<file path="src/rtl/timer_counter.sv">
// Memory-mapped down-counting timer: CTRL/PRESET/COUNT registers behind the bridge,
// a four-state count FSM, and a maskable interrupt flag.
module timer_counter (
    input  logic        clk,
    input  logic        reset,
    input  logic [29:0] addr,
    input  logic        we,
    input  logic [31:0] din,
    output logic [31:0] dout,
    output logic        irq
);

    typedef enum logic [1:0] {
        IDLE,
        LOAD,
        CNT,
        INT
    } state_t;

    state_t      state;
    logic [3:0]  ctrl;
    logic [31:0] preset;
    logic [31:0] count;
    logic        irq_flag;

    logic        en;
    logic [1:0]  mode;
    logic        im;
    logic        ctrl_wr;
    logic        preset_wr;
    logic        unused_addr;

    assign en          = ctrl[0];
    assign mode        = ctrl[2:1];
    assign im          = ctrl[3];
    assign ctrl_wr     = we && (addr[1:0] == 2'b00);
    assign preset_wr   = we && (addr[1:0] == 2'b01);
    assign unused_addr = ^addr[29:2];

    always_ff @(posedge clk or negedge reset) begin
        if (!reset) begin
            state    <= IDLE;
            ctrl     <= '0;
            preset   <= '0;
            count    <= '0;
            irq_flag <= 1'b0;
        end else begin
            if (preset_wr) begin
                preset <= din;
            end

            case (state)
                IDLE: begin
                    if (en) begin
                        state <= LOAD;
                    end
                end
                LOAD: begin
                    count <= preset;
                    state <= CNT;
                end
                CNT: begin
                    if (!en) begin
                        state <= IDLE;
                    end else if (count > 32'd1) begin
                        count <= count - 32'd1;
                    end else begin
                        count    <= '0;
                        irq_flag <= 1'b1;
                        state    <= INT;
                    end
                end
                INT: begin
                    if (mode == 2'b01) begin
                        irq_flag <= 1'b0;
                    end else begin
                        ctrl[0] <= 1'b0;
                    end
                    state <= IDLE;
                end
                default: state <= IDLE;
            endcase

            // Placed last so a software CTRL write overrides both the FSM's
            // EN clear and a same-cycle irq_flag set.
            if (ctrl_wr) begin
                ctrl     <= din[3:0];
                irq_flag <= 1'b0;
            end
        end
    end

    always_comb begin
        dout = '0;
        case (addr[1:0])
            2'b00:   dout = {28'd0, ctrl};
            2'b01:   dout = preset;
            2'b10:   dout = count;
            default: dout = '0;
        endcase
    end

    assign irq = irq_flag & im;

endmodule

</file>
<file path="config.mk">
export PLATFORM = asap7
export DESIGN_NAME = timer_counter
export DESIGN_NICKNAME = d
export VERILOG_FILES = /design/src/rtl/timer_counter.sv
export SDC_FILE = /design/constraint.sdc
export NUM_CORES = 1
export LEC_CHECK = 0
export ABC_AREA = 1
export BUFFER_PORTS_ARGS = -buffer_cell BUFx2_ASAP7_75t_R
export CORE_MARGIN = 2
export CORE_UTILIZATION = 30
export CORNER = BC
export DETAILED_ROUTE_END_ITERATION = 10
export GPL_TIMING_DRIVEN = 0
export PLACE_DENSITY_LB_ADDON = 0.05
export SLEW_MARGIN = 30
export SYNTH_ARGS = -nofsm -noshare
export SYNTH_HDL_FRONTEND = slang
export SYNTH_SLANG_ARGS = --single-unit
</file>
<file path="constraint.sdc">
# times in ps, capacitances in fF
create_clock -name clk -period 265 [get_ports clk]
set_input_delay 53 -clock clk [delete_from_list [all_inputs] [get_ports clk]]
set_output_delay 53 -clock clk [all_outputs]
set_load 5 [all_outputs]
</file>
==> results_tabular.tex, run 1 <==
\begin{tabular}{lr}
\hline
Metric & Value \\
\hline
\multicolumn{2}{l}{\textbf{Drt}} \\
\quad Router iterations before antenna repair & 4 \\
\quad Via density & 6.395 \\
\quad Overall routed net length & 1995 µm \\
\quad Average detailed-routed wire length per instance & 2.325 µm \\
\quad Violation count after the first detailed-routing iteration & 52 \\
\quad Number of vias in the routed layout & 5487 \\
\quad Antenna-violating nets left & 0 \\
\quad Remaining design rule violation count & 0 \\
\multicolumn{2}{l}{\textbf{Floorplan}} \\
\quad Starting Density & 0.3081 \\
\quad Vertical extent of the die & 19.73 µm \\
\quad Area of the core & 241.0 µm² \\
\quad I/O pin total & 98 \\
\quad DIE WIDTH & 19.73 µm \\
\quad Die footprint & 389.4 µm² \\
\quad Row cnt & 57 \\
\multicolumn{2}{l}{\textbf{Setup path}} \\
\quad Worst Path Max Fanout & 10 \\
\quad Crit path top cell by count & BUFx2\_ASAP7\_75t\_R \\
\quad Bufs and invs on worst path & 5 \\
\quad Worst path slowest cell & BUFx2\_ASAP7\_75t\_R \\
\quad Kind of launch point of the worst setup path & input pin \\
\quad Critical Path Sink Type & primary output \\
\quad Arrival time reported for the critical path endpoint & 184 ps \\
\quad Top delay family on crit path & buffers and inverters \\
\quad Critical path, cell by cell & BUFx2 > INVx1 > NOR2x1 > BUFx2 > BUFx2 > AO22x1 > BUFx2 \\
\quad Required time worst endpoint & 212 ps \\
\quad Critical path start-end classification & input pin to primary output \\
\quad Crit-path max cell delay & 27 ps \\
\multicolumn{2}{l}{\textbf{Hold path}} \\
\quad Class of the most critical hold timing path & input pin to flip-flop \\
\multicolumn{2}{l}{\textbf{Synthesis}} \\
\quad Yosys Warn Count & 1 \\
\quad Cell accounting for the most synthesized area & DFFASRHQNx1\_ASAP7\_75t\_R \\
\quad Number of flip-flops and latches in the synthesized netlist & 71 \\
\quad Seq/Total Area, Yosys & 0.3625 \\
\quad Area contributors post-synth & DFFASRHQNx1\_ASAP7\_75t\_R 36\%, AOI21x1\_ASAP7\_75t\_R 7.5\%, NAND2x1\_ASAP7\_75t\_R 7.5\%, AO21x1\_ASAP7\_75t\_R 7.1\%, NOR2x1\_ASAP7\_75t\_R 7.1\% \\
\quad Gate count after technology mapping & 589 \\
\quad Yosys top cell area share & 0.3625 \\
\quad Distinct cell type count after synthesis & 23 \\
\quad Syn Area/Cell & 0.1261 µm² \\
\quad Mapped cell area & 74.26 µm² \\
\multicolumn{2}{l}{\textbf{Global routing}} \\
\quad Pin count of the biggest net entering global routing & 72 \\
\quad GR Overflow Total & 0 \\
\quad Global-route usage over all layers & 0.06288 \\
\quad First-pass GRT wire length & 3047 µm \\
\quad Vias in the first global route & 5377 \\
\multicolumn{2}{l}{\textbf{STA}} \\
\quad Count of final max-slew check failures & 0 \\
\quad Post-Route Skew & 3.188 ps \\
\quad Max Clock Freq & 4221 MHz \\
\quad Crit path setup slack, layout & 28.11 ps \\
\quad Final hold slack & 20.93 ps \\
\quad Number of setup violations in the final report & 0 \\
\quad Actual slew at the worst max-slew pin & 208.3 ps \\
\quad Post-Route Setup TNS & 0 ps \\
\quad RSZ-0062 raised after global routing & no \\
\quad Slew HR & 0.3489 \\
\quad Final number of hold-violating endpoints & 0 \\
\quad Post-layout minimum cycle time & 236.9 ps \\
\quad Part of the cycle the worst path needs & 0.8939 \\
\multicolumn{2}{l}{\textbf{Cells and area}} \\
\quad Signed area change from the synthesized netlist to the final layout & 17.69\% \\
\quad Top library cells by usage in the layout, fill and taps aside & 97 x BUFx2\_ASAP7\_75t\_R, 82 x INVx1\_ASAP7\_75t\_R, 71 x DFFASRHQNx1\_ASAP7\_75t\_R, 71 x TIEHIx1\_ASAP7\_75t\_R, 64 x NAND2x1\_ASAP7\_75t\_R \\
\quad Utilization after layout & 0.3626 \\
\quad Commonest non-fill, non-tap cell in the layout & BUFx2\_ASAP7\_75t\_R \\
\quad Share of post-route cells with drive strength above 1 & 0.2594 \\
\quad Number of antenna cells inserted & 0 \\
\quad Number of nets in the final layout & 804 \\
\multicolumn{2}{l}{\textbf{Place}} \\
\quad HPWL after detailed placement & 1518 µm \\
\quad Place WS & 26.36 ps \\
\quad Number of buffers added on ports & 69 \\
\quad Final GP Congestion & 0.5394 \\
\multicolumn{2}{l}{\textbf{Power}} \\
\quad Total Power Consumption & 2.259 mW \\
\quad Peak supply drop & 5.311 mV \\
\quad Leakage power total & 43.34 nW \\
\quad P per Cell Area & 25850 nW/µm² \\
\multicolumn{2}{l}{\textbf{Clock tree}} \\
\quad H-tree depth & 3 \\
\quad Hold Buf Count CTS & 0 \\
\quad Longest Clk Path Bufs & 2 \\
\quad Clock edge transition at the registers on the reported setup and hold paths & 18 ps \\
\quad Clock tree from TritonCTS & built \\
\quad Number of buffers inserted to repair setup after CTS & 0 \\
\quad Sinks on the clock net & 71 \\
\quad Insertion delay to the later sink of the worst-skew pair & 48 ps \\
\quad Root Buffer & BUFx4\_ASAP7\_75t\_R \\
\quad Clock buffers created by TritonCTS & 9 \\
\quad \# resized after CTS & 0 \\
\multicolumn{2}{l}{\textbf{Status}} \\
\quad Result of the run & complete, no violations \\
\multicolumn{2}{l}{\textbf{Flow run}} \\
\quad Max-cap check violation count & 0 \\
\hline
\end{tabular}
-- flip-flops by register name (all words and copies together), names as in the netlist --
register / count
count: 32
preset: 32
ctrl: 4
irq_flag: 1
state: 2
-- report_power, final --
group	leakage (nW)	internal, mW	switching [mW]
Sequential	8.26	0.566	0.191
Combinational	33.8	0.521	0.688
Clock	1.31	0.142	0.152
-- Yosys cell counts --
cell type and instances:
NAND3x1_ASAP7_75t_R 2, NAND2x2_ASAP7_75t_R 14, INVx1_ASAP7_75t_R 82, AO21x1_ASAP7_75t_R 60, BUFx3_ASAP7_75t_R 1, BUFx6f_ASAP7_75t_R 4, XNOR2x2_ASAP7_75t_R 1, NAND2x1_ASAP7_75t_R 64
XOR2x2_ASAP7_75t_R 11, TIEHIx1_ASAP7_75t_R 1, AND3x1_ASAP7_75t_R 37, NOR2x1_ASAP7_75t_R 60, OAI21x1_ASAP7_75t_R 19, DFFASRHQNx1_ASAP7_75t_R 71, BUFx2_ASAP7_75t_R 26, AO22x1_ASAP7_75t_R 32
OR2x2_ASAP7_75t_R 2, NOR2x2_ASAP7_75t_R 3, NOR3x1_ASAP7_75t_R 3, AO32x1_ASAP7_75t_R 2, AND2x2_ASAP7_75t_R 35, OA21x2_ASAP7_75t_R 11, AOI21x1_ASAP7_75t_R 48
-- final cells by class --
class                   count  area (µm²)
fillers                  1273       153.6
multi-input cells         404       41.14
flip-flops and latches     71       26.91
repair buffers             69       5.045
inverters                  82       3.587
well taps                 114       3.324
tie cells                  71       3.106
plain buffers              31       2.566
clock buffers              14       1.545
clock inverters             2      0.1604
-- kinds of logic (layout without fill, tap and decap cells) --
| logic type | Yosys count | after routing | synth area share |
|---|---|---|---|
| flip-flops | 71 | 71 | 0.3625 |
| other | 1 | 71 | 0.0005890 |
| XOR/XNOR | 12 | 12 | 0.02592 |
| AO/OA/AOI/OAI | 172 | 172 | 0.2507 |
| AND/OR/NAND/NOR | 220 | 220 | 0.2774 |
| buffers and inverters | 113 | 198 | 0.08286 |
-- routing by layer --
metal,vias to the layer above,wire (µm),GRT usage
M1,2135,-,-
M2,3106,827,0.1398
M3,204,988,0.1292
M4,42,119,0.02048
M5,0,60,0.01560
M6,0,0,0
M7,-,0,0
-- path summary, 6_finish.rpt --
check                      cells past startpoint  slack [ps]                  start                     end
max                                            7          28                addr[0]                dout[16]
min in group asynchronous                      1          31                  reset  preset[22]$_DFFE_PN0P_
max reg2reg                                    8          30  count[22]$_DFFE_PN0P_   count[20]$_DFFE_PN0P_
min                                            2          21                 din[0]     ctrl[0]$_DFFE_PN0P_
max in group asynchronous                      1         184                  reset    count[5]$_DFFE_PN0P_
min reg2reg                                    1          42   irq_flag$_DFFE_PN0P_    irq_flag$_DFFE_PN0P_
-- per-stage QoR --
stage / instance area (µm²) / std cells
2_1_floorplan: 77.32 / 659
3_3_place_gp: 85.67 / 842
3_5_place_dp: 85.69 / 842
4_1_cts: 87.39 / 858
5_1_grt: 87.39 / 858
6_report: 87.39 / 858
Power figures use the tool's default switching activity.
==> run 2, diff against run 1 <==
Settings changed: CORE_MARGIN 2 to unset.
==> run 2 against run 1 <==
Against the previous run: critical path depth unchanged; sequential power barely moved; fmax fell by 1.6%; largest cell class unchanged; critical path type unchanged; sequential share of layout area hardly changed; setup slack worse by 3.8 ps; combinational power barely moved; non-clock buffer count stayed put; via count decreased by 0.27%; design area barely moved; global-route usage up 1.2 points; first-iteration DRC count increased by 46%; routed wire length down 4.4%; largest power group unchanged; critical endpoint unchanged.
==> results_tabular.tex, run 2 (synthesis results as in run 1) <==
\begin{tabular}{lr}
\hline
Metric & Value \\
\hline
\multicolumn{2}{l}{\textbf{Setup path}} \\
\quad Kind of launch point of the worst setup path & input pin \\
\quad Critical Path Sink Type & primary output \\
\quad Crit path top cell by count & BUFx2\_ASAP7\_75t\_R \\
\quad Required time worst endpoint & 212 ps \\
\quad Crit-path max cell delay & 27 ps \\
\quad Critical path, cell by cell & BUFx2 > INVx1 > NOR2x1 > BUFx2 > BUFx2 > AO22x1 > BUFx2 \\
\quad Critical path start-end classification & input pin to primary output \\
\quad Top delay family on crit path & buffers and inverters \\
\quad Worst path slowest cell & BUFx2\_ASAP7\_75t\_R \\
\quad Worst Path Max Fanout & 10 \\
\quad Bufs and invs on worst path & 5 \\
\quad Arrival time reported for the critical path endpoint & 188 ps \\
\multicolumn{2}{l}{\textbf{STA}} \\
\quad Crit path setup slack, layout & 24.28 ps \\
\quad Count of final max-slew check failures & 0 \\
\quad Post-Route Setup TNS & 0 ps \\
\quad Post-Route Skew & 3.450 ps \\
\quad Final hold slack & 19.59 ps \\
\quad Part of the cycle the worst path needs & 0.9084 \\
\quad Post-layout minimum cycle time & 240.7 ps \\
\quad Actual slew at the worst max-slew pin & 195.8 ps \\
\quad Slew HR & 0.3881 \\
\quad Max Clock Freq & 4154 MHz \\
\quad Final number of hold-violating endpoints & 0 \\
\quad RSZ-0062 raised after global routing & no \\
\quad Number of setup violations in the final report & 0 \\
\multicolumn{2}{l}{\textbf{Floorplan}} \\
\quad I/O pin total & 98 \\
\quad DIE WIDTH & 17.73 µm \\
\quad Die footprint & 314.4 µm² \\
\quad Vertical extent of the die & 17.73 µm \\
\quad Area of the core & 241.0 µm² \\
\quad Starting Density & 0.3081 \\
\quad Row cnt & 57 \\
\multicolumn{2}{l}{\textbf{Power}} \\
\quad Cell internal power dissipation & 1.231 mW \\
\quad Total net switching power & 1.038 mW \\
\quad Reg power frac & 0.333 \\
\quad Peak supply drop & 5.641 mV \\
\quad Clock network power share & 0.135 \\
\quad Switching part of the total & 0.4575 \\
\quad P per Cell Area & 25940 nW/µm² \\
\quad Leakage power total & 43.44 nW \\
\quad Combinational Power Share & 0.532 \\
\quad Total Power Consumption & 2.269 mW \\
\multicolumn{2}{l}{\textbf{Cells and area}} \\
\quad Commonest non-fill, non-tap cell in the layout & BUFx2\_ASAP7\_75t\_R \\
\quad Top library cells by usage in the layout, fill and taps aside & 95 x BUFx2\_ASAP7\_75t\_R, 82 x INVx1\_ASAP7\_75t\_R, 71 x DFFASRHQNx1\_ASAP7\_75t\_R, 71 x TIEHIx1\_ASAP7\_75t\_R, 64 x NAND2x1\_ASAP7\_75t\_R \\
\quad Filler-free cell count of the finished design & 858 \\
\quad Number of nets in the final layout & 804 \\
\quad Number of antenna cells inserted & 0 \\
\quad Top flop regs & count (32), preset (32), ctrl (4) \\
\quad Signed area change from the synthesized netlist to the final layout & 17.79\% \\
\quad Share of post-route cells with drive strength above 1 & 0.2594 \\
\multicolumn{2}{l}{\textbf{Clock tree}} \\
\quad \# resized after CTS & 0 \\
\quad Number of buffers inserted to repair setup after CTS & 0 \\
\quad Clock tree from TritonCTS & built \\
\quad H-tree depth & 3 \\
\quad Sinks on the clock net & 71 \\
\quad Clock buffers created by TritonCTS & 9 \\
\quad Longest Clk Path Bufs & 2 \\
\quad Clock edge transition at the registers on the reported setup and hold paths & 19 ps \\
\quad Root Buffer & BUFx4\_ASAP7\_75t\_R \\
\quad Insertion delay to the later sink of the worst-skew pair & 48 ps \\
\quad Hold Buf Count CTS & 0 \\
\multicolumn{2}{l}{\textbf{Drt}} \\
\quad Via density & 6.378 \\
\quad Average detailed-routed wire length per instance & 2.223 µm \\
\quad Routed M2 length & 819 µm \\
\quad Antenna-violating nets left & 0 \\
\quad Number of vias in the routed layout & 5472 \\
\quad Router iterations before antenna repair & 3 \\
\quad Remaining design rule violation count & 0 \\
\quad Violation count after the first detailed-routing iteration & 76 \\
\quad Routed wl M3 & 950 µm \\
\quad Overall routed net length & 1907 µm \\
\quad M4 layer wire length in the routed design & 88 µm \\
\multicolumn{2}{l}{\textbf{Global routing}} \\
\quad Vias in the first global route & 5375 \\
\quad First-pass GRT wire length & 2950 µm \\
\quad Pin count of the biggest net entering global routing & 72 \\
\quad Global-route usage over all layers & 0.07470 \\
\quad GR Overflow Total & 0 \\
\multicolumn{2}{l}{\textbf{Place}} \\
\quad Placed cell count & 842 \\
\quad Final GP Congestion & 0.5458 \\
\quad Number of buffers added on ports & 69 \\
\quad HPWL after detailed placement & 1449 µm \\
\quad Place WS & 23.88 ps \\
\multicolumn{2}{l}{\textbf{Flow run}} \\
\quad Max-cap check violation count & 0 \\
\multicolumn{2}{l}{\textbf{Hold path}} \\
\quad Class of the most critical hold timing path & input pin to flip-flop \\
\multicolumn{2}{l}{\textbf{Status}} \\
\quad Result of the run & complete, no violations \\
\hline
\end{tabular}
## run 2: changes by cell type in the layout (fill, tap and decap cells not counted)
cell	before	now
BUFx2_ASAP7_75t_R	97	95
BUFx12_ASAP7_75t_R	1	2
BUFx8_ASAP7_75t_R	1	0
INVx3_ASAP7_75t_R	1	2
INVx4_ASAP7_75t_R	1	2
## run 2: routing by layer
metal / up-vias / track usage / share of wire
M7: - / 0 / 0
M3: 189 / 0.1542 / 0.50
M2: 3104 / 0.1712 / 0.43
M4: 44 / 0.01932 / 0.046
M6: 0 / 0 / 0
M5: 0 / 0.01780 / 0.026
M1: 2135 / - / -
## run 2: path summary, 6_finish.rpt
kind	start	endpoint	slack, ps	cells after the start
setup / recovery	addr[0]	dout[16]	24	7
hold / removal	din[0]	ctrl[0]$_DFFE_PN0P_	20	2
setup reg to reg	count[22]$_DFFE_PN0P_	count[15]$_DFFE_PN0P_	32	8
hold reg to reg	irq_flag$_DFFE_PN0P_	irq_flag$_DFFE_PN0P_	41	1
max in group asynchronous	reset	count[2]$_DFFE_PN0P_	189	1
min in group asynchronous	reset	preset[23]$_DFFE_PN0P_	32	1
## run 2: metrics by stage
step,utilization,instance area (µm²)
finish,0.3629,87.47
global route,0.3629,87.47
CTS,0.3629,87.47
detailed placement,0.3555,85.69
global placement,0.3555,85.67
floorplan,-,77.32
## run 2: cell type report
cell class,count,area (µm²)
timing repair buffer,69,5.045
tie,71,3.106
inverter,82,3.587
fill,1306,153.5
sequential,71,26.91
multi-input combinational,404,41.14
tap,114,3.324
clock inverter,4,0.3208
clock buffer,12,1.458
buffer,31,2.566
## run 2: power by group through the flow
stage / clock [mW] / combinational [mW] / sequential [mW]
global placement: 0 / 1.21 / 0.767
detailed placement: 0 / 1.22 / 0.768
CTS: 0.312 / 1.22 / 0.758
global route: 0.322 / 1.27 / 0.770
floorplan: 0 / 1.05 / 0.741
finish: 0.305 / 1.21 / 0.756
## run 2: worst reg2reg max path: stages, from the launching register on
cell,delay [ps]
DFFASRHQNx1_ASAP7_75t_R,59
NAND2x1_ASAP7_75t_R,28
NOR2x1_ASAP7_75t_R,22
NAND2x2_ASAP7_75t_R,14
NOR3x1_ASAP7_75t_R,17
AOI21x1_ASAP7_75t_R,28
BUFx6f_ASAP7_75t_R,29
NAND2x2_ASAP7_75t_R,15
AOI21x1_ASAP7_75t_R,9
==> run 3, diff against run 2 <==
Settings changed: ABC_AREA 1 to unset, BUFFER_PORTS_ARGS -buffer_cell BUFx2_ASAP7_75t_R to -buffer_cell BUFx4_ASAP7_75t_R.
==> run 3 against run 2 <==
Against the previous run: sequential share of layout area increased by 1.6 points; critical endpoint is now count[8]$_DFFE_PN0P_; critical path type is now flip-flop to flip-flop; utilization is 1.1 points higher; design area shrank 4.8%; count of clock-buffer cells in the layout is 1 lower; global-route usage up 0.72 points; largest cell class unchanged; highest routed layer unchanged; cell count decreased by 14%; flip-flop and latch count stayed put.
==> results_tabular.tex, run 3 <==
\begin{tabular}{lr}
\hline
Metric & Value \\
\hline
\multicolumn{2}{l}{\textbf{Synthesis}} \\
\quad Share of flip-flops with an asynchronous set or reset after synthesis & 1.000 \\
\quad Flip-flop cell with the highest count after synthesis & DFFASRHQNx1\_ASAP7\_75t\_R \\
\quad Gate count after technology mapping & 472 \\
\quad Yosys top cell area share & 0.3943 \\
\quad Top-count cell post-synth & DFFASRHQNx1\_ASAP7\_75t\_R \\
\quad Number of flip-flops and latches in the synthesized netlist & 71 \\
\quad Distinct cell type count after synthesis & 39 \\
\quad Cell accounting for the most synthesized area & DFFASRHQNx1\_ASAP7\_75t\_R \\
\quad Yosys Warn Count & 1 \\
\quad Seq/Total Area, Yosys & 0.3943 \\
\quad Syn Area/Cell & 0.1446 µm² \\
\quad Mapped cell area & 68.26 µm² \\
\quad Synth top cells by count & 71 x DFFASRHQNx1\_ASAP7\_75t\_R, 60 x AO21x1\_ASAP7\_75t\_R, 53 x OAI22x1\_ASAP7\_75t\_R \\
\quad Area contributors post-synth & DFFASRHQNx1\_ASAP7\_75t\_R 39\%, OAI22x1\_ASAP7\_75t\_R 11\%, AO21x1\_ASAP7\_75t\_R 7.7\%, NOR2x1\_ASAP7\_75t\_R 5.1\%, BUFx2\_ASAP7\_75t\_R 4.4\% \\
\multicolumn{2}{l}{\textbf{Status}} \\
\quad Result of the run & complete, no violations \\
\multicolumn{2}{l}{\textbf{Clock tree}} \\
\quad Longest Clk Path Bufs & 2 \\
\quad Clock tree from TritonCTS & built \\
\quad Number of buffers inserted to repair setup after CTS & 0 \\
\quad Hold Buf Count CTS & 0 \\
\quad Clock edge transition at the registers on the reported setup and hold paths & 19 ps \\
\quad Sinks on the clock net & 71 \\
\quad Root Buffer & BUFx4\_ASAP7\_75t\_R \\
\quad Insertion delay to the later sink of the worst-skew pair & 49 ps \\
\quad Clock buffers created by TritonCTS & 9 \\
\quad H-tree depth & 3 \\
\multicolumn{2}{l}{\textbf{Place}} \\
\quad Placed cell count & 719 \\
\quad Final GP Congestion & 0.5630 \\
\quad Number of buffers added on ports & 67 \\
\quad HPWL after detailed placement & 1383 µm \\
\multicolumn{2}{l}{\textbf{Flow run}} \\
\quad Max-cap check violation count & 0 \\
\multicolumn{2}{l}{\textbf{Setup path}} \\
\quad Kind of launch point of the worst setup path & flip-flop \\
\quad Critical Path End & count[8]\$\_DFFE\_PN0P\_ \\
\quad Bufs and invs on worst path & 3 \\
\quad Arrival time reported for the critical path endpoint & 294 ps \\
\quad Crit path launch & state[0]\$\_DFFE\_PN0P\_ \\
\quad Register-to-register setup slack & 5 ps \\
\quad Endpoint of the lowest-slack register-to-register path & count[8]\$\_DFFE\_PN0P\_ \\
\quad Worst path slowest cell & DFFASRHQNx1\_ASAP7\_75t\_R \\
\quad Critical path start-end classification & flip-flop to flip-flop \\
\quad Cell depth of the worst setup path & 7 \\
\quad Required time worst endpoint & 299 ps \\
\quad Depth of the worst register-to-register path & 7 \\
\quad Worst Path Max Fanout & 10 \\
\quad Launch instance of the worst register-to-register path & state[0]\$\_DFFE\_PN0P\_ \\
\quad Critical path, cell by cell & INVx1 > OR3x2 > AND2x2 > INVx2 > BUFx2 > AO21x1 > AO21x2 \\
\quad Critical Path Sink Type & flip-flop \\
\quad Top delay family on crit path & buffers and inverters \\
\quad Crit-path max cell delay & 63 ps \\
\multicolumn{2}{l}{\textbf{Cells and area}} \\
\quad Filler-free cell count of the finished design & 734 \\
\quad Top flop regs & count (32), preset (32), ctrl (4) \\
\quad Number of nets in the final layout & 685 \\
\quad Commonest non-fill, non-tap cell in the layout & BUFx4\_ASAP7\_75t\_R \\
\quad Number of antenna cells inserted & 0 \\
\quad Signed area change from the synthesized netlist to the final layout & 21.98\% \\
\quad Top library cells by usage in the layout, fill and taps aside & 76 x BUFx4\_ASAP7\_75t\_R, 71 x DFFASRHQNx1\_ASAP7\_75t\_R, 71 x TIEHIx1\_ASAP7\_75t\_R, 60 x AO21x1\_ASAP7\_75t\_R, 53 x OAI22x1\_ASAP7\_75t\_R \\
\quad Utilization after layout & 0.3735 \\
\quad Share of post-route cells with drive strength above 1 & 0.3317 \\
\multicolumn{2}{l}{\textbf{Floorplan}} \\
\quad Row cnt & 55 \\
\quad DIE WIDTH & 17.08 µm \\
\quad Area of the core & 222.9 µm² \\
\quad Starting Density & 0.3062 \\
\quad I/O pin total & 98 \\
\quad Die footprint & 291.9 µm² \\
\quad Vertical extent of the die & 17.08 µm \\
\multicolumn{2}{l}{\textbf{STA}} \\
\quad Final hold slack & 16.70 ps \\
\quad Actual slew at the worst max-slew pin & 157.6 ps \\
\quad Post-layout minimum cycle time & 260.0 ps \\
\quad Slew HR & 0.5075 \\
\quad Post-Route Skew & 3.539 ps \\
\quad Number of setup violations in the final report & 0 \\
\quad Max Clock Freq & 3847 MHz \\
\quad Part of the cycle the worst path needs & 0.9810 \\
\quad Count of final max-slew check failures & 0 \\
\quad Final number of hold-violating endpoints & 0 \\
\quad RSZ-0062 raised after global routing & no \\
\multicolumn{2}{l}{\textbf{Drt}} \\
\quad Average detailed-routed wire length per instance & 2.593 µm \\
\quad Via density & 7.316 \\
\quad Antenna-violating nets left & 0 \\
\quad Remaining design rule violation count & 0 \\
\quad Overall routed net length & 1903 µm \\
\quad Number of vias in the routed layout & 5370 \\
\quad Router iterations before antenna repair & 4 \\
\quad Violation count after the first detailed-routing iteration & 141 \\
\multicolumn{2}{l}{\textbf{Global routing}} \\
\quad Global-route usage over all layers & 0.08192 \\
\quad Vias in the first global route & 5252 \\
\quad First-pass GRT wire length & 2914 µm \\
\quad Pin count of the biggest net entering global routing & 72 \\
\quad GR Overflow Total & 0 \\
\multicolumn{2}{l}{\textbf{Hold path}} \\
\quad Class of the most critical hold timing path & input pin to asynchronous set/reset pin \\
\multicolumn{2}{l}{\textbf{Power}} \\
\quad P per Cell Area & 27140 nW/µm² \\
\quad Peak supply drop & 5.411 mV \\
\quad Leakage power total & 38.97 nW \\
\quad Total Power Consumption & 2.260 mW \\
\hline
\end{tabular}
## run 3: timing repair
action / in CTS / in global routing
hold endpoints to repair: 0 / 0
endpoints found under the setup margin: 22 / 37
resized for setup: 2 / 4
## run 3: final cells by class
| type | count | area, µm² |
|---|---|---|
| fillers | 1179 | 139.7 |
| multi-input cells | 325 | 36.19 |
| flip-flops and latches | 71 | 26.91 |
| repair buffers | 67 | 6.838 |
| plain buffers | 53 | 4.316 |
| well taps | 110 | 3.208 |
| tie cells | 71 | 3.106 |
| clock buffers | 11 | 1.385 |
| inverters | 22 | 0.9769 |
| clock inverters | 4 | 0.3353 |
## run 3: how the worst min path moves through the flow
stage,end,slack [ps],depth (start not counted)
6_report,preset[20]$_DFFE_PN0P_,17,1
5_1_grt,preset[13]$_DFFE_PN0P_,17,2
4_1_cts,preset[20]$_DFFE_PN0P_,19,2
3_5_place_dp,count[4]$_DFFE_PN0P_,46,1
3_3_place_gp,count[4]$_DFFE_PN0P_,46,1
2_1_floorplan,count[0]$_DFFE_PN0P_,36,0
## run 3: worst reg2reg max path, delay by kind of cell (launching register included)
kind | cells | stage delay (ps)
compound gates | 2 | 36
simple gates | 2 | 74
buf+inv | 3 | 75
flops | 1 | 63
## run 3: cells by family (layout without fill, tap and decap cells)
family / after synthesis / count (layout) / share of synthesized area
compound gates: 182 / 182 / 0.3197
simple gates: 140 / 140 / 0.2014
buf+inv: 75 / 157 / 0.07689
flops: 71 / 71 / 0.3943
xor+xnor: 3 / 3 / 0.007048
other cells: 1 / 71 / 0.0006408
## run 3: where the power goes
part | internal (mW) | switching, mW | total, mW
combinational | 0.564 | 0.728 | 1.29
sequential | 0.547 | 0.124 | 0.671
clock | 0.141 | 0.156 | 0.297
## run 3: per-stage QoR
step	cell area [µm²]	setup TNS, ps	setup WS [ps]
final	83.27	0	5.025
after global routing	83.27	0	0.1742
after CTS	83.21	0	0.8341
after detailed placement	81.37	-306.0	-16.21
after global placement	81.37	-289.5	-15.48
after floorplan	71.33	0	17.24
## run 3: per-layer routing
| layer | global-route usage | vias up | routed length, µm |
|---|---|---|---|
| M5 | 0.02191 | 0 | 50 |
| M7 | 0 | - | 0 |
| M3 | 0.1663 | 238 | 935 |
| M2 | 0.1941 | 3126 | 810 |
| M6 | 0 | 0 | 0 |
| M1 | - | 1957 | - |
| M4 | 0.01651 | 49 | 106 |
